`src/rtl/wb_pkg.sv`:
```
// wb_pkg: shared state type, entry type and derived-width helpers for the write-back buffer.
package wb_pkg;
    typedef enum logic {IDLE, SEND} wb_state_e;
    function automatic int offsetWidth(input int blockSize);
        return $clog2(blockSize);
    endfunction
    function automatic int tagWidth(input int addressWidth, input int blockSize);
        return addressWidth - $clog2(blockSize);
    endfunction
    function automatic int beatCount(input int blockSize, input int dataWidth);
        return blockSize * 8 / dataWidth;
    endfunction
    // Entry geometry; the top-level address/block parameters default to these values.
    localparam int ENTRY_ADDRESS_WIDTH = 32;
    localparam int ENTRY_BLOCK_SIZE = 32;
    localparam int ENTRY_TAG_WIDTH = tagWidth(ENTRY_ADDRESS_WIDTH, ENTRY_BLOCK_SIZE);
    localparam int ENTRY_DATA_WIDTH = ENTRY_BLOCK_SIZE * 8;
    typedef struct packed {
        logic [ENTRY_TAG_WIDTH-1:0] tag;
        logic [ENTRY_DATA_WIDTH-1:0] data;
    } wb_entry_t;
endpackage

```
`src/rtl/write_back_fifo.sv`:
```
// write_back_fifo: circular block store with per-entry tag/valid taps for the lookup comparators.
module write_back_fifo
    import wb_pkg::*;
#(
    parameter int DEPTH = 4
) (
    input  logic clk,
    input  logic reset_n,
    input  logic push,
    input  logic pop,
    input  wb_entry_t pushEntry,
    output wb_entry_t headEntry,
    output logic [$clog2(DEPTH):0] count,
    output logic [DEPTH-1:0][ENTRY_TAG_WIDTH-1:0] entryTags,
    output logic [DEPTH-1:0] entryValid
);
    localparam int PW = $clog2(DEPTH);
    localparam int CW = PW + 1;
    wb_entry_t store [DEPTH];
    logic [PW-1:0] rdPtr, wrPtr;
    always_ff @(posedge clk or negedge reset_n) begin
        if (!reset_n) begin
            rdPtr <= '0;
            wrPtr <= '0;
            count <= '0;
        end else begin
            if (push) wrPtr <= wrPtr + 1'b1;
            if (pop) rdPtr <= rdPtr + 1'b1;
            count <= count + CW'(push) - CW'(pop);
        end
    end
    always_ff @(posedge clk) begin
        if (push) store[wrPtr] <= pushEntry;
    end
    assign headEntry = store[rdPtr];
    // A slot is live when its distance from the read pointer is below the count.
    for (genvar i = 0; i < DEPTH; i++) begin : g_tap
        assign entryTags[i] = store[i].tag;
        assign entryValid[i] = {1'b0, PW'(i) - rdPtr} < count;
    end
endmodule

```
`src/rtl/write_back_buffer.sv`:
```
// write_back_buffer: queues dirty-block evictions and drains each one to memory as a beat burst.
module write_back_buffer
    import wb_pkg::*;
#(
    parameter int NUM_WAYS = 4,
    parameter int DATA_WIDTH = 32,
    parameter int ADDRESS_WIDTH = ENTRY_ADDRESS_WIDTH,
    parameter int BLOCK_SIZE = ENTRY_BLOCK_SIZE,
    parameter int WB_DEPTH = 4,
    localparam int OFFSET_WIDTH = offsetWidth(BLOCK_SIZE),
    localparam int TAG_WIDTH = tagWidth(ADDRESS_WIDTH, BLOCK_SIZE),
    localparam int BEATS = beatCount(BLOCK_SIZE, DATA_WIDTH),
    localparam int CNT_WIDTH = $clog2(WB_DEPTH) + 1
) (
    input  logic clk,
    input  logic reset_n,
    input  logic req_valid,
    output logic req_ready,
    input  logic [NUM_WAYS-1:0] victim_onehot,
    input  logic [NUM_WAYS*TAG_WIDTH-1:0] way_tags,
    input  logic [BEATS*DATA_WIDTH-1:0] req_data,
    output logic mem_valid,
    output logic [ADDRESS_WIDTH-1:0] mem_address,
    output logic [DATA_WIDTH-1:0] mem_data,
    output logic mem_last,
    input  logic mem_ack,
    input  logic [TAG_WIDTH-1:0] lookup_tag,
    output logic lookup_hit,
    output logic [CNT_WIDTH-1:0] occupancy,
    output logic waiting_for_ack,
    output logic protocol_error
);
    localparam int BEAT_WIDTH = BEATS > 1 ? $clog2(BEATS) : 1;
    localparam int BYTE_SHIFT = $clog2(DATA_WIDTH / 8);
    wb_state_e state, stateNext;
    logic [BEAT_WIDTH-1:0] beat, beatNext;
    logic [TAG_WIDTH-1:0] victimTag;
    logic [OFFSET_WIDTH-1:0] beatOffset;
    logic victimOneHot, accept, push, pop, ackBeat, lastBeat;
    wb_entry_t headEntry;
    logic [WB_DEPTH-1:0][TAG_WIDTH-1:0] entryTags;
    logic [WB_DEPTH-1:0] entryValid;
    always_comb begin
        victimTag = '0;
        for (int i = 0; i < NUM_WAYS; i++)
            victimTag |= victim_onehot[i] ? way_tags[i*TAG_WIDTH +: TAG_WIDTH] : '0;
    end
    assign victimOneHot = victim_onehot != '0 && (victim_onehot & (victim_onehot - 1'b1)) == '0;
    assign req_ready = occupancy != CNT_WIDTH'(WB_DEPTH);
    assign accept = req_valid && req_ready;
    assign push = accept && victimOneHot;
    assign ackBeat = state == SEND && mem_ack;
    assign lastBeat = beat == BEAT_WIDTH'(BEATS - 1);
    assign pop = ackBeat && lastBeat;
    write_back_fifo #(.DEPTH(WB_DEPTH)) fifo (
        .clk(clk),
        .reset_n(reset_n),
        .push(push),
        .pop(pop),
        .pushEntry('{tag: victimTag, data: req_data}),
        .headEntry(headEntry),
        .count(occupancy),
        .entryTags(entryTags),
        .entryValid(entryValid)
    );
    always_ff @(posedge clk or negedge reset_n) begin
        if (!reset_n) begin
            state <= IDLE;
            beat <= '0;
            protocol_error <= 1'b0;
        end else begin
            state <= stateNext;
            beat <= beatNext;
            protocol_error <= protocol_error || (accept && !victimOneHot);
        end
    end
    // Stay in SEND across a block boundary whenever anything is left after the pop.
    always_comb begin
        stateNext = state;
        beatNext = beat;
        if (state == IDLE) begin
            stateNext = occupancy != '0 ? SEND : IDLE;
            beatNext = '0;
        end else if (ackBeat) begin
            beatNext = lastBeat ? '0 : beat + 1'b1;
            stateNext = !lastBeat || occupancy > CNT_WIDTH'(1) || push ? SEND : IDLE;
        end
    end
    assign beatOffset = OFFSET_WIDTH'(beat) << BYTE_SHIFT;
    assign mem_valid = state == SEND;
    assign waiting_for_ack = mem_valid;
    assign mem_address = mem_valid ? {headEntry.tag, beatOffset} : '0;
    assign mem_data = mem_valid ? headEntry.data[beat*DATA_WIDTH +: DATA_WIDTH] : '0;
    assign mem_last = mem_valid && lastBeat;
    always_comb begin
        lookup_hit = 1'b0;
        for (int i = 0; i < WB_DEPTH; i++)
            lookup_hit |= entryValid[i] && entryTags[i] == lookup_tag;
    end
endmodule

```
`config.mk`:
```
export PLATFORM = ihp-sg13g2
export DESIGN_NAME = write_back_buffer
export DESIGN_NICKNAME = d
export VERILOG_FILES = /design/src/rtl/wb_pkg.sv /design/src/rtl/write_back_fifo.sv /design/src/rtl/write_back_buffer.sv
export SDC_FILE = /design/constraint.sdc
export NUM_CORES = 1
export LEC_CHECK = 0
export BUFFER_PORTS_ARGS = -buffer_cell sg13g2_buf_4
export CAP_MARGIN = 20
export CORE_UTILIZATION = 45
export DETAILED_ROUTE_END_ITERATION = 12
export PLACE_DENSITY = 0.67
export SETUP_SLACK_MARGIN = 0.15
export SKIP_LAST_GASP = 1
export SLEW_MARGIN = 20
export SYNTH_ARGS = -nofsm -noshare
export SYNTH_HDL_FRONTEND = slang
export SYNTH_SLANG_ARGS = --single-unit
export TNS_END_PERCENT = 100
```
`constraint.sdc`:
```
create_clock -name clk -period 1.3 [get_ports clk]
set_clock_uncertainty 0.05 [all_clocks]
set_input_delay 0.065 -clock clk [delete_from_list [all_inputs] [get_ports clk]]
set_output_delay 0.065 -clock clk [all_outputs]
set_load 0.05 [all_outputs]
```
## Word level (Yosys, flattened, before mapping)

Memory sizes are Yosys's and may differ from the RTL's.
Cells that the tools add are included.

| cells by class | value |
|---|---|
| add/sub/neg operators | 10 |
| multipliers | 0 |
| divide/modulo/power cells | 0 |
| order comparisons | 5 |
| equal/unequal tests | 7 |
| shift-type cells | 1 |
| mux-type cells | 15 |
| bitwise gates (word level) | 7 |
| reductions and logical operators | 19 |

Operators with widths:

| kind | count |
|---|---|
| variable part select 256 x 9 -> 32 bit | 1 |
| equality test 27 bit | 4 |
| 2-to-1 mux 27 bit | 4 |
| bitwise OR 27 bit | 3 |
| 2-to-1 mux 32 bit | 2 |
| < comparator 2 x 3 -> 1 bit | 4 |
| logical AND 1 bit | 11 |
| 2-to-1 mux 3 bit | 3 |
| 2-to-1 mux 1 bit | 6 |
| adder 2 x 1 -> 2 bit, second input constant | 2 |
| AND 4 bit | 1 |
| zero test 4 bit | 1 |
| nonzero test 4 bit | 1 |
| subtractor 1 x 2 -> 2 bit, first input constant | 2 |
| subtractor 2 bit, first input constant | 2 |
| subtractor 4 x 1 -> 4 bit, second input constant | 1 |
| adder 3 x 1 -> 3 bit | 1 |
| adder 3 x 1 -> 3 bit, second input constant | 1 |
| equality test 3 bit, second input constant | 1 |
| > comparator 3 x 1 -> 1 bit, second input constant | 1 |
| logical OR 1 bit | 3 |
| inequality test 3 bit, second input constant | 1 |
| bitwise OR 1 bit | 3 |
| nonzero test 3 bit | 1 |
| 3 further kinds | 4 |

| word-level totals | value |
|---|---|
| register bits after elaboration | 12 |
| bits in latches | 0 |
| memory bits (writable) | 1132 |
| bits in read-only memories | 0 |
| output and inout port bits | 73 |
| logic and storage cells | 71 |
| memories | 1 |

Memories:

| name | words | width | read ports | clocked after memory_dff | wr ports | RTL line | text |
|---|---|---|---|---|---|---|---|
| fifo.store | 4 | 283 | 5 | 0 | 1 | write_back_fifo.sv:19 | `wb_entry_t store [DEPTH];` |

## Longest topological paths before layout

Gate-level depths: netlist of run 1.

| logic depth | value |
|---|---|
| depth in word-level cells | 9 |
| gate-level depth with buffers | 11 |

## Cells and area by module

Synthesis of run 1 repeated with hierarchy kept, for this count alone.

| second synthesis, totals | value |
|---|---|
| cell total of the unflattened synthesis | 3376 |
| area, all modules | 99378.0 um^2 |

By module, submodules not included:

| module | instances | cells an instance | area each (um^2) |
|---|---|---|---|
| write_back_fifo | 1 | 2903 | 91630.7 |
| write_back_buffer | 1 | 473 | 7747.3 |

## Worst setup path after synthesis of run 1

OpenSTA, ideal clock, no wires.

| timing path | value |
|---|---|
| kind | reg2out |
| start | register fifo.rdPtr[0] |
| end | output port mem_data[27] |
| arrival time | 1.620 ns |
| data required time | 1.185 ns |
| slack | -0.435 ns |
| cell stages (with the launch flop) | 8 |
| path buffers | 5 |
| cells stage by stage | dfrbpq_1 buf_2 buf_4 buf_8 buf_4 buf_4 mux2_1 nor4_1 |

| on the way | value |
|---|---|
| cells in the longest elaborated chain, start to end | 3 |

Ends and longest elaborated chain:

| what | RTL line | text |
|---|---|---|
| start, declared | write_back_fifo.sv:20 | `logic [PW-1:0] rdPtr, wrPtr;` |
| start signal, assigned | write_back_fifo.sv:28 | `if (pop) rdPtr <= rdPtr + 1'b1;` |
| memory (4 x 283 bit) | - |  |
| variable part select 256 x 9 -> 32 bit | write_back_buffer.sv:93 | `assign mem_data = mem_valid ? headEntry.data[beat*DATA_WIDTH +: DATA_WIDTH] : '0;` |
| 2-to-1 mux 32 bit | write_back_buffer.sv:93 |  |
| end, declared | write_back_buffer.sv:24 | `output logic [DATA_WIDTH-1:0] mem_data,` |

No other way between the ends.

## Final worst setup path of run 1

| timing path | value |
|---|---|
| start | register fifo.rdPtr[0] |
| end | output port mem_data[16] |

Same word-level chain as after synthesis.

==> results.py, run 1 <==
metrics = {
    "floorplanning": {
        "die-area_mm2": 0.2607,
        "ios": 472,
        "coreArea_mm2": 0.2245,
        "fp.dieH_um": 510.6,
        "initial_core_util": 0.4533,
        "placementRows": 125,
        "n_tap_cell": 0,
        "fp.dieW_um": 510.6,
    },
    "power": {
        "ir_worst_vdd_mv": 51.80,
        "p_leak_nw": 6678,
        "p_per_area_mw_per_mm2": 1222,
        "finalPower_w": 0.1734,
    },
    "route": {
        "route.antenna.remaining_nets": 0,
        "via_per_inst": 5.773,
        "drc": 0,
        "firstDrtPassIters": 5,
        "totalWireLength_mm": 233.6,
        "wl_per_cell_um": 37.47,
        "drtIter0Drc": 1685,
        "vias": 35990,
    },
    "worst_setup_path": {
        "startpoint_type": "flip-flop",
        "critical_path.slowest_cell": "a221oi_1",
        "cp.arrival_ns": 2.03,
        "cp_num_buf_inv": 6,
        "crit_path_end_kind": "primary output",
        "r2r_slack_ns": -0.41,
        "crit_type": "flip-flop to primary output",
        "cp_data_required_time_ns": 1.19,
        "cpPeakStageDelay_ns": 0.37,
        "crit_chain": "buf_16 > buf_16 > buf_16 > mux4_1 > a22oi_1 > buf_8 > a221oi_1 > buf_2 > buf_8",
        "crit_fanout": 6,
        "crit_path_frequent_cell": "buf_16",
        "crit_family": "buffers and inverters",
    },
    "synthesis": {
        "netlist_area_mm2": 0.1018,
        "ys_seq_area_frac": 0.5507,
        "avgSynthCellArea_um2": 28.67,
        "synth_top_area_cell": "dfrbpq_1",
        "ys_types": 37,
        "ys_seq_elements": 1144,
        "synth_commonest_cells": "mux2_1, dfrbpq_1, mux4_1",
        "synth_area_leaders": "dfrbpq_1, mux2_1, mux4_1",
        "synth_most_common_cell": "mux2_1",
        "ys_warn_count": 1,
        "postSynthCellCount": 3550,
        "synth_top_area_share": 0.5507,
        "synth-main-ff-cell": "dfrbpq_1",
    },
    "run_status": {
        "status": "finished, violations left",
        "violations": "fanout limit, setup timing",
    },
    "timing": {
        "setup_slack_ns": -0.8489,
        "min_period_over_period": 1.653,
        "max_slew_margin": 0.8369,
        "whs_ns": 0.1745,
        "finalHoldViolations": 0,
        "setup_viol": 1198,
        "rsz0062_at_grt": "yes",
        "timing.final.max_slew_violations": 0,
        "fin_crit_ns": 2.149,
        "tns_ns": -306.93,
        "tightest_slew_ns": 0.4089,
        "drv_fanout": 1,
        "max_freq_ghz": 0.4654,
    },
    "clock_network": {
        "cts_buffers": 192,
        "cts_buffer_depth": 4,
        "cts_max_level": 5,
        "clock_sinks": 1144,
        "cts_tree": "done",
        "path_clk_slew_ns": 0.03,
        "clk_latency_ns": 0.42,
        "cts_root_buf": "buf_16",
    },
    "place": {
        "gp_congestion": 0.5118,
        "dpl_cell_area_mm2": 0.1206,
        "dp_hpwl_mm": 179.5,
        "io_buffers": 469,
    },
    "hold_path": {
        "min_path_type": "input port to flip-flop",
    },
    "grt": {
        "grt_pass1_wl_mm": 331.3,
        "grt_use_total": 0.1125,
        "gr-total-overflow": 0,
        "grt_pass1_vias": 39580,
        "grt_max_degree": 17,
        "antenna_found_initial": 6,
    },
    "layout": {
        "fin_nets": 6619,
        "num-fill-cells": 9814,
        "drive_gt1_frac": 0.2126,
        "regArea_mm2": 0.05606,
        "synthToLayoutAreaGrowth_pct": 39.39,
        "final_area_mm2": 0.1419,
        "multiInputGateArea_mm2": 0.03910,
    },
    "run": {
        "cap_violations": 0,
    },
}
## cells in the final DEF (no fill, tap or decap), types with 22 or more instances in the layout
cell type      synthesis  routed
buf_2                 47     111
nor2_1                73      61
buf_16                97     349
nand2_1               45      44
nand2b_1              37      33
mux2_1              1186    1169
xor2_1                92      92
a22oi_1               59      59
buf_1                 63     259
or2_1                 38      38
and2_1                36      26
tiehi                  1    1132
dfrbpq_1            1144    1137
buf_8                 50     291
nor4_1                40      22
dlygate4sd3_1          0     369
xnor2_1               27      27
mux4_1               277     277
o21ai_1               95      95
buf_4                 42     471
## path summary, 6_finish.rpt
| kind | depth (start not counted) | from | endpoint |
|---|---|---|---|
| max | 9 | fifo.rdPtr[0] | mem_data[16] |
| min | 3 | req_data[77] | fifo.store[0][77] |
| max reg2reg | 14 | fifo.count[0] | fifo.store[2][282] |
| min reg2reg | 1 | protocol_error | protocol_error |
| max in group asynchronous | 3 | reset_n | fifo.count[1] |
| min in group asynchronous | 2 | reset_n | fifo.wrPtr[0] |
## layout make-up
cell class	count	share of cell area
sequential	1144	0.3951
multi-input combinational	2099	0.2756
timing repair buffer	1643	0.2048
clock buffer	207	0.06618
tie	1134	0.05801
inverter	6	0.0002558
antenna	1	0.00003837
## metrics by stage
step                      cells  worst slack (ns)    util
after floorplan            4682           -0.1840       -
after global placement     5513           -0.5755  0.5371
after detailed placement   5517           -0.8438  0.5373
after CTS                  6164            -1.015  0.6201
after global routing       6234            -1.078  0.6318
final                      6234           -0.8489  0.6318
## tightest hold or removal path: cells and delay by family
family	cells	cell delay, ns
multiplexers	1	0.11
buffers and inverters	2	0.44
## logic make-up (layout without fill, tap and decap cells)
group / Yosys count / in the layout / synth area share
AOI/OAI and AO/OA: 183 / 183 / 0.01831
DFF: 1144 / 1144 / 0.5507
buffers and inverters: 305 / 1856 / 0.06981
xor gates and xnor gates: 119 / 119 / 0.01697
and+or+nand+nor: 334 / 334 / 0.02895
muxes: 1463 / 1463 / 0.3151
other: 2 / 1135 / 0.0001426
## layer usage
metal   vias up  wire, um  GRT usage
Metal5        -        98          0
Metal4       10      4725   0.001773
Metal3      544    105800     0.1858
Metal2    16790    123000     0.2691
Metal1    18650         -          -
## power breakdown
part	internal (W)	switching [W]	total [W]
clock	0.0232	0.0113	0.0344
combinational	0.0377	0.0250	0.0627
sequential	0.0701	0.00617	0.0763
## flip-flops by register name, indices dropped and copies added, names as in the netlist
register        flops
fifo.store       1132
beat                3
fifo.count          3
fifo.rdPtr          2
fifo.wrPtr          2
mem_valid           1
protocol_error      1
## timing repair
action,4_1_cts,5_1_grt
setup endpoints to repair,1210,1211
pin swaps,55,46
hold buffers,369,0
gates resized for setup,278,162
hold endpoints to repair,1152,0
setup buffers,71,69
(Power assumes the default switching activity.)
==> inputs of run 2 (changes only) <==
--- a/config.mk
+++ b/config.mk
@@ -7,9 +7,9 @@
 export LEC_CHECK = 0
 export BUFFER_PORTS_ARGS = -buffer_cell sg13g2_buf_4
 export CAP_MARGIN = 20
-export CORE_UTILIZATION = 45
+export CORE_UTILIZATION = 54
 export DETAILED_ROUTE_END_ITERATION = 12
-export PLACE_DENSITY = 0.67
+export PLACE_DENSITY = 0.79
 export SETUP_SLACK_MARGIN = 0.15
 export SKIP_LAST_GASP = 1
 export SLEW_MARGIN = 20
==> results.py, run 2 (synthesis gave the netlist of run 1 again) <==
metrics = {
    "run_status": {
        "status": "finished, violations left",
        "violations": "fanout limit, setup timing",
    },
    "route": {
        "totalWireLength_mm": 252.4,
        "wl_metal2_mm": 135.0,
        "wl_per_cell_um": 40.27,
        "route.antenna.remaining_nets": 0,
        "firstDrtPassIters": 5,
        "via_per_inst": 6.230,
        "metal4_wirelength_mm": 10.56,
        "dr_wl_metal3_mm": 106.7,
        "drc": 0,
        "vias": 39040,
        "drtIter0Drc": 2706,
    },
    "layout": {
        "num-fill-cells": 5884,
        "largest_registers": "fifo.store (1132), beat (3), fifo.count (3)",
        "drive_gt1_frac": 0.2127,
        "largest_register": "fifo.store",
        "largest_register_ff_count": 1132,
        "finalNonFillerCells": 6267,
        "regArea_mm2": 0.05605,
        "synthToLayoutAreaGrowth_pct": 40.91,
        "fin_nets": 6653,
        "final_cell_mix": "mux2_1, dfrbpq_1, tiehi",
        "layout_commonest_cell": "mux2_1",
        "multiInputGateArea_mm2": 0.03908,
        "antennaDiodeCount": 0,
    },
    "worst_setup_path": {
        "cp_num_buf_inv": 6,
        "startpoint_type": "flip-flop",
        "cp.depth": 9,
        "timing.critical_path.from": "fifo.rdPtr[0]",
        "r2r_end": "mem_valid",
        "crit_family": "compound AO/OA/AOI/OAI gates",
        "crit_type": "flip-flop to primary output",
        "crit_fanout": 6,
        "timing.rr.start": "mem_valid",
        "rr_worst_depth": 12,
        "cp.arrival_ns": 2.21,
        "crit_end": "mem_data[16]",
        "cpPeakStageDelay_ns": 0.56,
        "critical_path.slowest_cell": "a221oi_1",
        "r2r_slack_ns": -0.36,
        "cp_data_required_time_ns": 1.19,
        "crit_path_frequent_cell": "buf_8",
        "crit_chain": "buf_8 > buf_16 > buf_8 > buf_8 > mux4_1 > a221oi_1 > a221oi_1 > buf_2 > buf_8",
        "crit_path_end_kind": "primary output",
    },
    "floorplanning": {
        "initial_core_util": 0.5449,
        "n_tap_cell": 0,
        "fp.dieH_um": 469.1,
        "fp.dieW_um": 469.1,
        "ios": 472,
        "placementRows": 114,
        "coreArea_mm2": 0.1868,
        "die-area_mm2": 0.2201,
    },
    "place": {
        "gp_congestion": 0.5803,
        "io_buffers": 469,
        "dp_hpwl_mm": 175.2,
        "place_inst": 5541,
    },
    "timing": {
        "fin_crit_ns": 2.323,
        "finalHoldViolations": 0,
        "min_period_over_period": 1.787,
        "rsz0062_at_grt": "yes",
        "setup_viol": 1205,
        "max_freq_ghz": 0.4305,
        "drv_fanout": 1,
        "max_slew_margin": 0.7564,
        "setup_slack_ns": -1.023,
        "timing.final.max_slew_violations": 0,
        "tightest_slew_ns": 0.6108,
        "whs_ns": 0.1781,
    },
    "clock_network": {
        "cts_tree": "done",
        "path_clk_slew_ns": 0.03,
        "clk_latency_ns": 0.41,
        "cts_max_level": 5,
        "cts_root_buf": "buf_16",
        "cts_buffer_depth": 4,
        "clock_sinks": 1144,
        "cts_buffers": 192,
    },
    "power": {
        "p_leak_nw": 4446,
        "p_sw_w": 0.04449,
        "ir_worst_vdd_mv": 25.71,
        "pwr-share-clk": 0.199,
        "swShare": 0.2563,
        "p_per_area_mw_per_mm2": 1210,
        "p_comb_frac": 0.357,
        "power.internal_w": 0.1291,
        "p_seq_frac": 0.444,
    },
    "grt": {
        "grt_pass1_vias": 40710,
        "grt_max_degree": 17,
        "antenna_found_initial": 3,
        "gr-total-overflow": 0,
        "grt_pass1_wl_mm": 352.9,
        "grt_use_total": 0.1408,
    },
    "run": {
        "cap_violations": 0,
    },
    "hold_path": {
        "min_path_type": "input port to asynchronous set/reset pin",
    },
}
## run 2: changes by cell type in the layout (fill, tap and decap cells not counted), moves of 7 or more
cell / before / now
and2_2: 10 / 18
mux2_1: 1169 / 1178
mux2_2: 17 / 8
buf_8: 291 / 232
and2_1: 26 / 18
buf_16: 349 / 408
buf_1: 259 / 285
buf_2: 111 / 118
## run 2: how the worst min path moves through the flow
stage                 start                 to  slack, ns  cells after the start
2_1_floorplan       reset_n            beat[0]       0.11                      0
3_5_place_dp      req_valid     protocol_error       0.20                      3
5_1_grt        req_data[21]  fifo.store[2][21]       0.08                      3
6_report            reset_n     protocol_error       0.18                      2
3_3_place_gp      req_valid     protocol_error       0.20                      3
4_1_cts        req_data[27]  fifo.store[2][27]       0.07                      3
## run 2: repair_timing
item                                     CTS  global route
endpoints found under the setup margin  1208          1210
hold endpoints to repair                1149             0
setup buffers                             80            70
hold buffers                             369             0
gates cloned                               0             0
gates resized for setup                  434           166
pin swaps                                 60            37
## run 2: cell type report
type / count / share of cell area
flip-flops and latches: 1144 / 0.3909
inverters: 6 / 0.0003290
multi-input cells: 2099 / 0.2725
repair buffers: 1677 / 0.2134
clock buffers: 207 / 0.06547
tie cells: 1134 / 0.05739
## run 2: power by group through the flow
stage / sequential [W] / combinational (W) / clock, W
floorplan: 0.0741 / 0.0361 / 0
global placement: 0.0761 / 0.0523 / 0
detailed placement: 0.0767 / 0.0529 / 0
CTS: 0.0765 / 0.0593 / 0.0343
global route: 0.0781 / 0.0646 / 0.0358
finish: 0.0770 / 0.0620 / 0.0346
## run 2: metrics by stage
stage          cell area, um^2  utilization  setup TNS (ns)  total power (W)  worst slack (ns)
2_1_floorplan           111100            -         -187.39           0.1103           -0.1840
3_3_place_gp            120000       0.6425         -186.12           0.1284           -0.6810
3_5_place_dp            120000       0.6426         -211.40           0.1296           -0.7122
4_1_cts                 141100       0.7552         -198.96           0.1700           -0.9422
5_1_grt                 143400       0.7678         -381.22           0.1784            -1.077
6_report                143400       0.7678         -276.80           0.1736            -1.023
## run 2: routing by layer
layer   track usage  part of all wire  up-vias
Metal1            -                 -    18740
Metal2       0.3530              0.53    19040
Metal3       0.2171              0.42     1237
Metal4     0.006097             0.042       26
Metal5            0           0.00067        -
==> inputs of run 3 (changes only) <==
--- a/config.mk
+++ b/config.mk
@@ -5,11 +5,12 @@
 export SDC_FILE = /design/constraint.sdc
 export NUM_CORES = 1
 export LEC_CHECK = 0
+export ABC_AREA = 1
 export BUFFER_PORTS_ARGS = -buffer_cell sg13g2_buf_4
 export CAP_MARGIN = 20
 export CORE_UTILIZATION = 54
 export DETAILED_ROUTE_END_ITERATION = 12
-export PLACE_DENSITY = 0.79
+export PLACE_DENSITY = 0.78
 export SETUP_SLACK_MARGIN = 0.15
 export SKIP_LAST_GASP = 1
 export SLEW_MARGIN = 20
==> results.py, run 3 <==
metrics = {
    "power": {
        "pwr-share-clk": 0.199,
        "p_comb_frac": 0.357,
        "swShare": 0.2951,
        "power.internal_w": 0.1226,
        "p_leak_nw": 4394,
        "finalPower_w": 0.1740,
        "p_seq_frac": 0.443,
        "p_per_area_mw_per_mm2": 1200,
        "p_sw_w": 0.05134,
        "ir_worst_vdd_mv": 36.47,
    },
    "synthesis": {
        "ys_warn_count": 1,
        "synth_top_area_share": 0.5375,
        "ys_seq_area_frac": 0.5375,
        "synth-main-ff-cell": "dfrbpq_1",
        "avgSynthCellArea_um2": 16.51,
        "ys_seq_elements": 1144,
        "synth_top_area_cell": "dfrbpq_1",
        "synth_commonest_cells": "dfrbpq_1, a21oi_1, nand2_1",
        "postSynthCellCount": 6315,
        "synth_most_common_cell": "dfrbpq_1",
        "synth_area_leaders": "dfrbpq_1, a21oi_1, o21ai_1",
        "ys_types": 28,
        "netlist_area_mm2": 0.1043,
    },
    "timing": {
        "finalHoldViolations": 0,
        "drv_fanout": 1,
        "setup_viol": 1169,
        "setup_slack_ns": -0.8773,
        "min_period_over_period": 1.675,
        "fin_crit_ns": 2.177,
        "rsz0062_at_grt": "yes",
        "timing.final.max_slew_violations": 0,
        "max_freq_ghz": 0.4593,
        "max_slew_margin": 0.7164,
        "tightest_slew_ns": 0.7111,
    },
    "route": {
        "vias": 56560,
        "wl_metal2_mm": 143.1,
        "wl_per_cell_um": 33.09,
        "dr_wl_metal3_mm": 125.0,
        "route.antenna.remaining_nets": 0,
        "totalWireLength_mm": 298.1,
        "firstDrtPassIters": 7,
        "drtIter0Drc": 4777,
        "via_per_inst": 6.278,
        "metal4_wirelength_mm": 29.35,
        "drc": 0,
    },
    "worst_setup_path": {
        "r2r_end": "fifo.store[3][226]",
        "cp_data_required_time_ns": 1.19,
        "critical_path.slowest_cell": "dfrbpq_2",
        "crit_family": "buffers and inverters",
        "crit_fanout": 8,
        "startpoint_type": "flip-flop",
        "r2r_slack_ns": -0.35,
        "cp_num_buf_inv": 8,
        "timing.rr.start": "fifo.count[0]",
        "cp.arrival_ns": 2.06,
        "crit_chain": "inv_4 > nor2_2 > buf_8 > buf_2 > buf_8 > buf_4 > buf_1 > a22oi_1 > a21oi_2 > nor2_1 > nand2b_1 > o21ai_1 > buf_8 > nand2b_2 > buf_8",
        "crit_path_frequent_cell": "buf_8",
        "crit_type": "flip-flop to primary output",
        "cpPeakStageDelay_ns": 0.21,
        "rr_worst_depth": 13,
        "crit_path_end_kind": "primary output",
    },
    "place": {
        "place_inst": 8426,
        "gp_congestion": 0.6139,
        "dp_hpwl_mm": 211.7,
        "io_buffers": 469,
    },
    "hold_path": {
        "hold_depth": 5,
        "whs_endpoint": "fifo.store[0][257]",
        "min_path_type": "input port to flip-flop",
        "hp-start": "way_tags[55]",
    },
    "grt": {
        "antenna_found_initial": 1,
        "grt_pass1_vias": 54400,
        "grt_pass1_wl_mm": 423.3,
        "gr-total-overflow": 0,
        "grt_max_degree": 17,
        "grt_use_total": 0.1617,
    },
    "layout": {
        "fin_nets": 9396,
        "largest_registers": "fifo.store (1132), beat (3), fifo.count (3)",
        "largest_register_ff_count": 1132,
        "finalNonFillerCells": 9010,
        "synthToLayoutAreaGrowth_pct": 39.01,
        "final_cell_mix": "dfrbpq_1, tiehi, a21oi_1",
        "layout_commonest_cell": "dfrbpq_1",
        "largest_register": "fifo.store",
        "drive_gt1_frac": 0.1917,
        "antennaDiodeCount": 0,
        "num-fill-cells": 7053,
    },
    "clock_network": {
        "cts_buffers": 192,
        "clk_latency_ns": 0.41,
        "clock_sinks": 1144,
        "cts_root_buf": "buf_16",
        "cts_max_level": 5,
        "cts_buffer_depth": 4,
        "path_clk_slew_ns": 0.03,
        "cts_tree": "done",
    },
    "floorplanning": {
        "ios": 472,
        "initial_core_util": 0.5468,
        "fp.dieH_um": 474.4,
        "n_tap_cell": 0,
        "die-area_mm2": 0.2251,
        "placementRows": 115,
        "coreArea_mm2": 0.1907,
        "fp.dieW_um": 474.4,
    },
    "run": {
        "cap_violations": 0,
    },
    "run_status": {
        "status": "finished, violations left",
        "violations": "fanout limit, setup timing",
    },
}
run 3: cell types whose count changed after synthesis, sizes merged, moves of 88 or more:
cell    before  now
nand2       45  702
inv          6  395
buf        299  546
a22oi       59  352
nor2        73  695
mux4       277    0
nand3        8  268
mux2      1186   22
nand2b      37  532
o21ai       95  599
xor2        92    4
a21oi       11  909
run 3: layout make-up:
type | instances | area, um^2 | area share
flip-flops and latches | 1144 | 56050 | 0.3867
tie cells | 1134 | 8230 | 0.05678
multi-input cells | 4228 | 38370 | 0.2647
inverters | 395 | 2156 | 0.01487
repair buffers | 1902 | 30760 | 0.2122
clock buffers | 207 | 9390 | 0.06477
run 3: metal layers:
metal | track usage | share of wire | up-vias
Metal5 | 0 | 0.0024 | -
Metal4 | 0.02042 | 0.098 | 73
Metal3 | 0.2497 | 0.42 | 3547
Metal2 | 0.3909 | 0.48 | 26620
Metal1 | - | - | 26320
run 3: power groups by stage:
| stage | Combinational, W | Sequential [W] | Clock (W) |
|---|---|---|---|
| global route | 0.0662 | 0.0780 | 0.0358 |
| global placement | 0.0492 | 0.0763 | 0 |
| detailed placement | 0.0508 | 0.0768 | 0 |
| CTS | 0.0570 | 0.0766 | 0.0344 |
| finish | 0.0622 | 0.0771 | 0.0347 |
| floorplan | 0.0302 | 0.0744 | 0 |
run 3: what timing repair did:
| item | in CTS | in global routing |
|---|---|---|
| setup endpoints to repair | 1207 | 1209 |
| setup buffers | 27 | 40 |
| hold endpoints to repair | 1121 | 0 |
| gates resized for setup | 342 | 274 |
| pin swaps | 136 | 152 |
| hold buffers | 310 | 0 |
run 3: cells by family after synthesis:
| group | share of synthesized area |
|---|---|
| AO/OA/AOI/OAI | 0.1700 |
| XOR/XNOR | 0.006404 |
| buffers and inverters | 0.1061 |
| flip-flops | 0.5375 |
| multiplexers | 0.003828 |
| other | 0.0001392 |
| AND/OR/NAND/NOR | 0.1760 |
run 3: metrics by stage:
| step | cell area, um^2 | util | setup TNS [ns] | hold WS [ns] | worst slack [ns] |
|---|---|---|---|---|---|
| after floorplan | 112700 | - | -32.35 | 0.1120 | -0.07371 |
| after global placement | 125200 | 0.6563 | -113.17 | 0.1906 | -0.6397 |
| after detailed placement | 125200 | 0.6566 | -160.08 | 0.1924 | -0.7978 |
| after CTS | 142200 | 0.7457 | -167.15 | -0.07069 | -1.005 |
| after global routing | 145000 | 0.7601 | -337.73 | 0.03424 | -1.040 |
| final | 145000 | 0.7601 | -210.64 | 0.09216 | -0.8773 |
run 3: how the worst max path moves through the flow:
stage	startpoint	to	slack [ns]	depth (start not counted)
finish	fifo.rdPtr[0]	mem_data[24]	-0.88	15
global route	fifo.rdPtr[0]	mem_data[30]	-1.04	14
CTS	fifo.rdPtr[0]	mem_data[10]	-1.01	13
detailed placement	fifo.rdPtr[0]	mem_data[28]	-0.80	14
global placement	fifo.rdPtr[0]	mem_data[28]	-0.64	12
floorplan	fifo.count[1]	fifo.store[0][100]	-0.07	12
run 3: worst min-delay path: cells and delay by family:
| kind | cells | cell delay, ns |
|---|---|---|
| AOI/OAI and AO/OA | 1 | 0.05 |
| buffers and inverters | 1 | 0.06 |
| and+or+nand+nor | 3 | 0.30 |
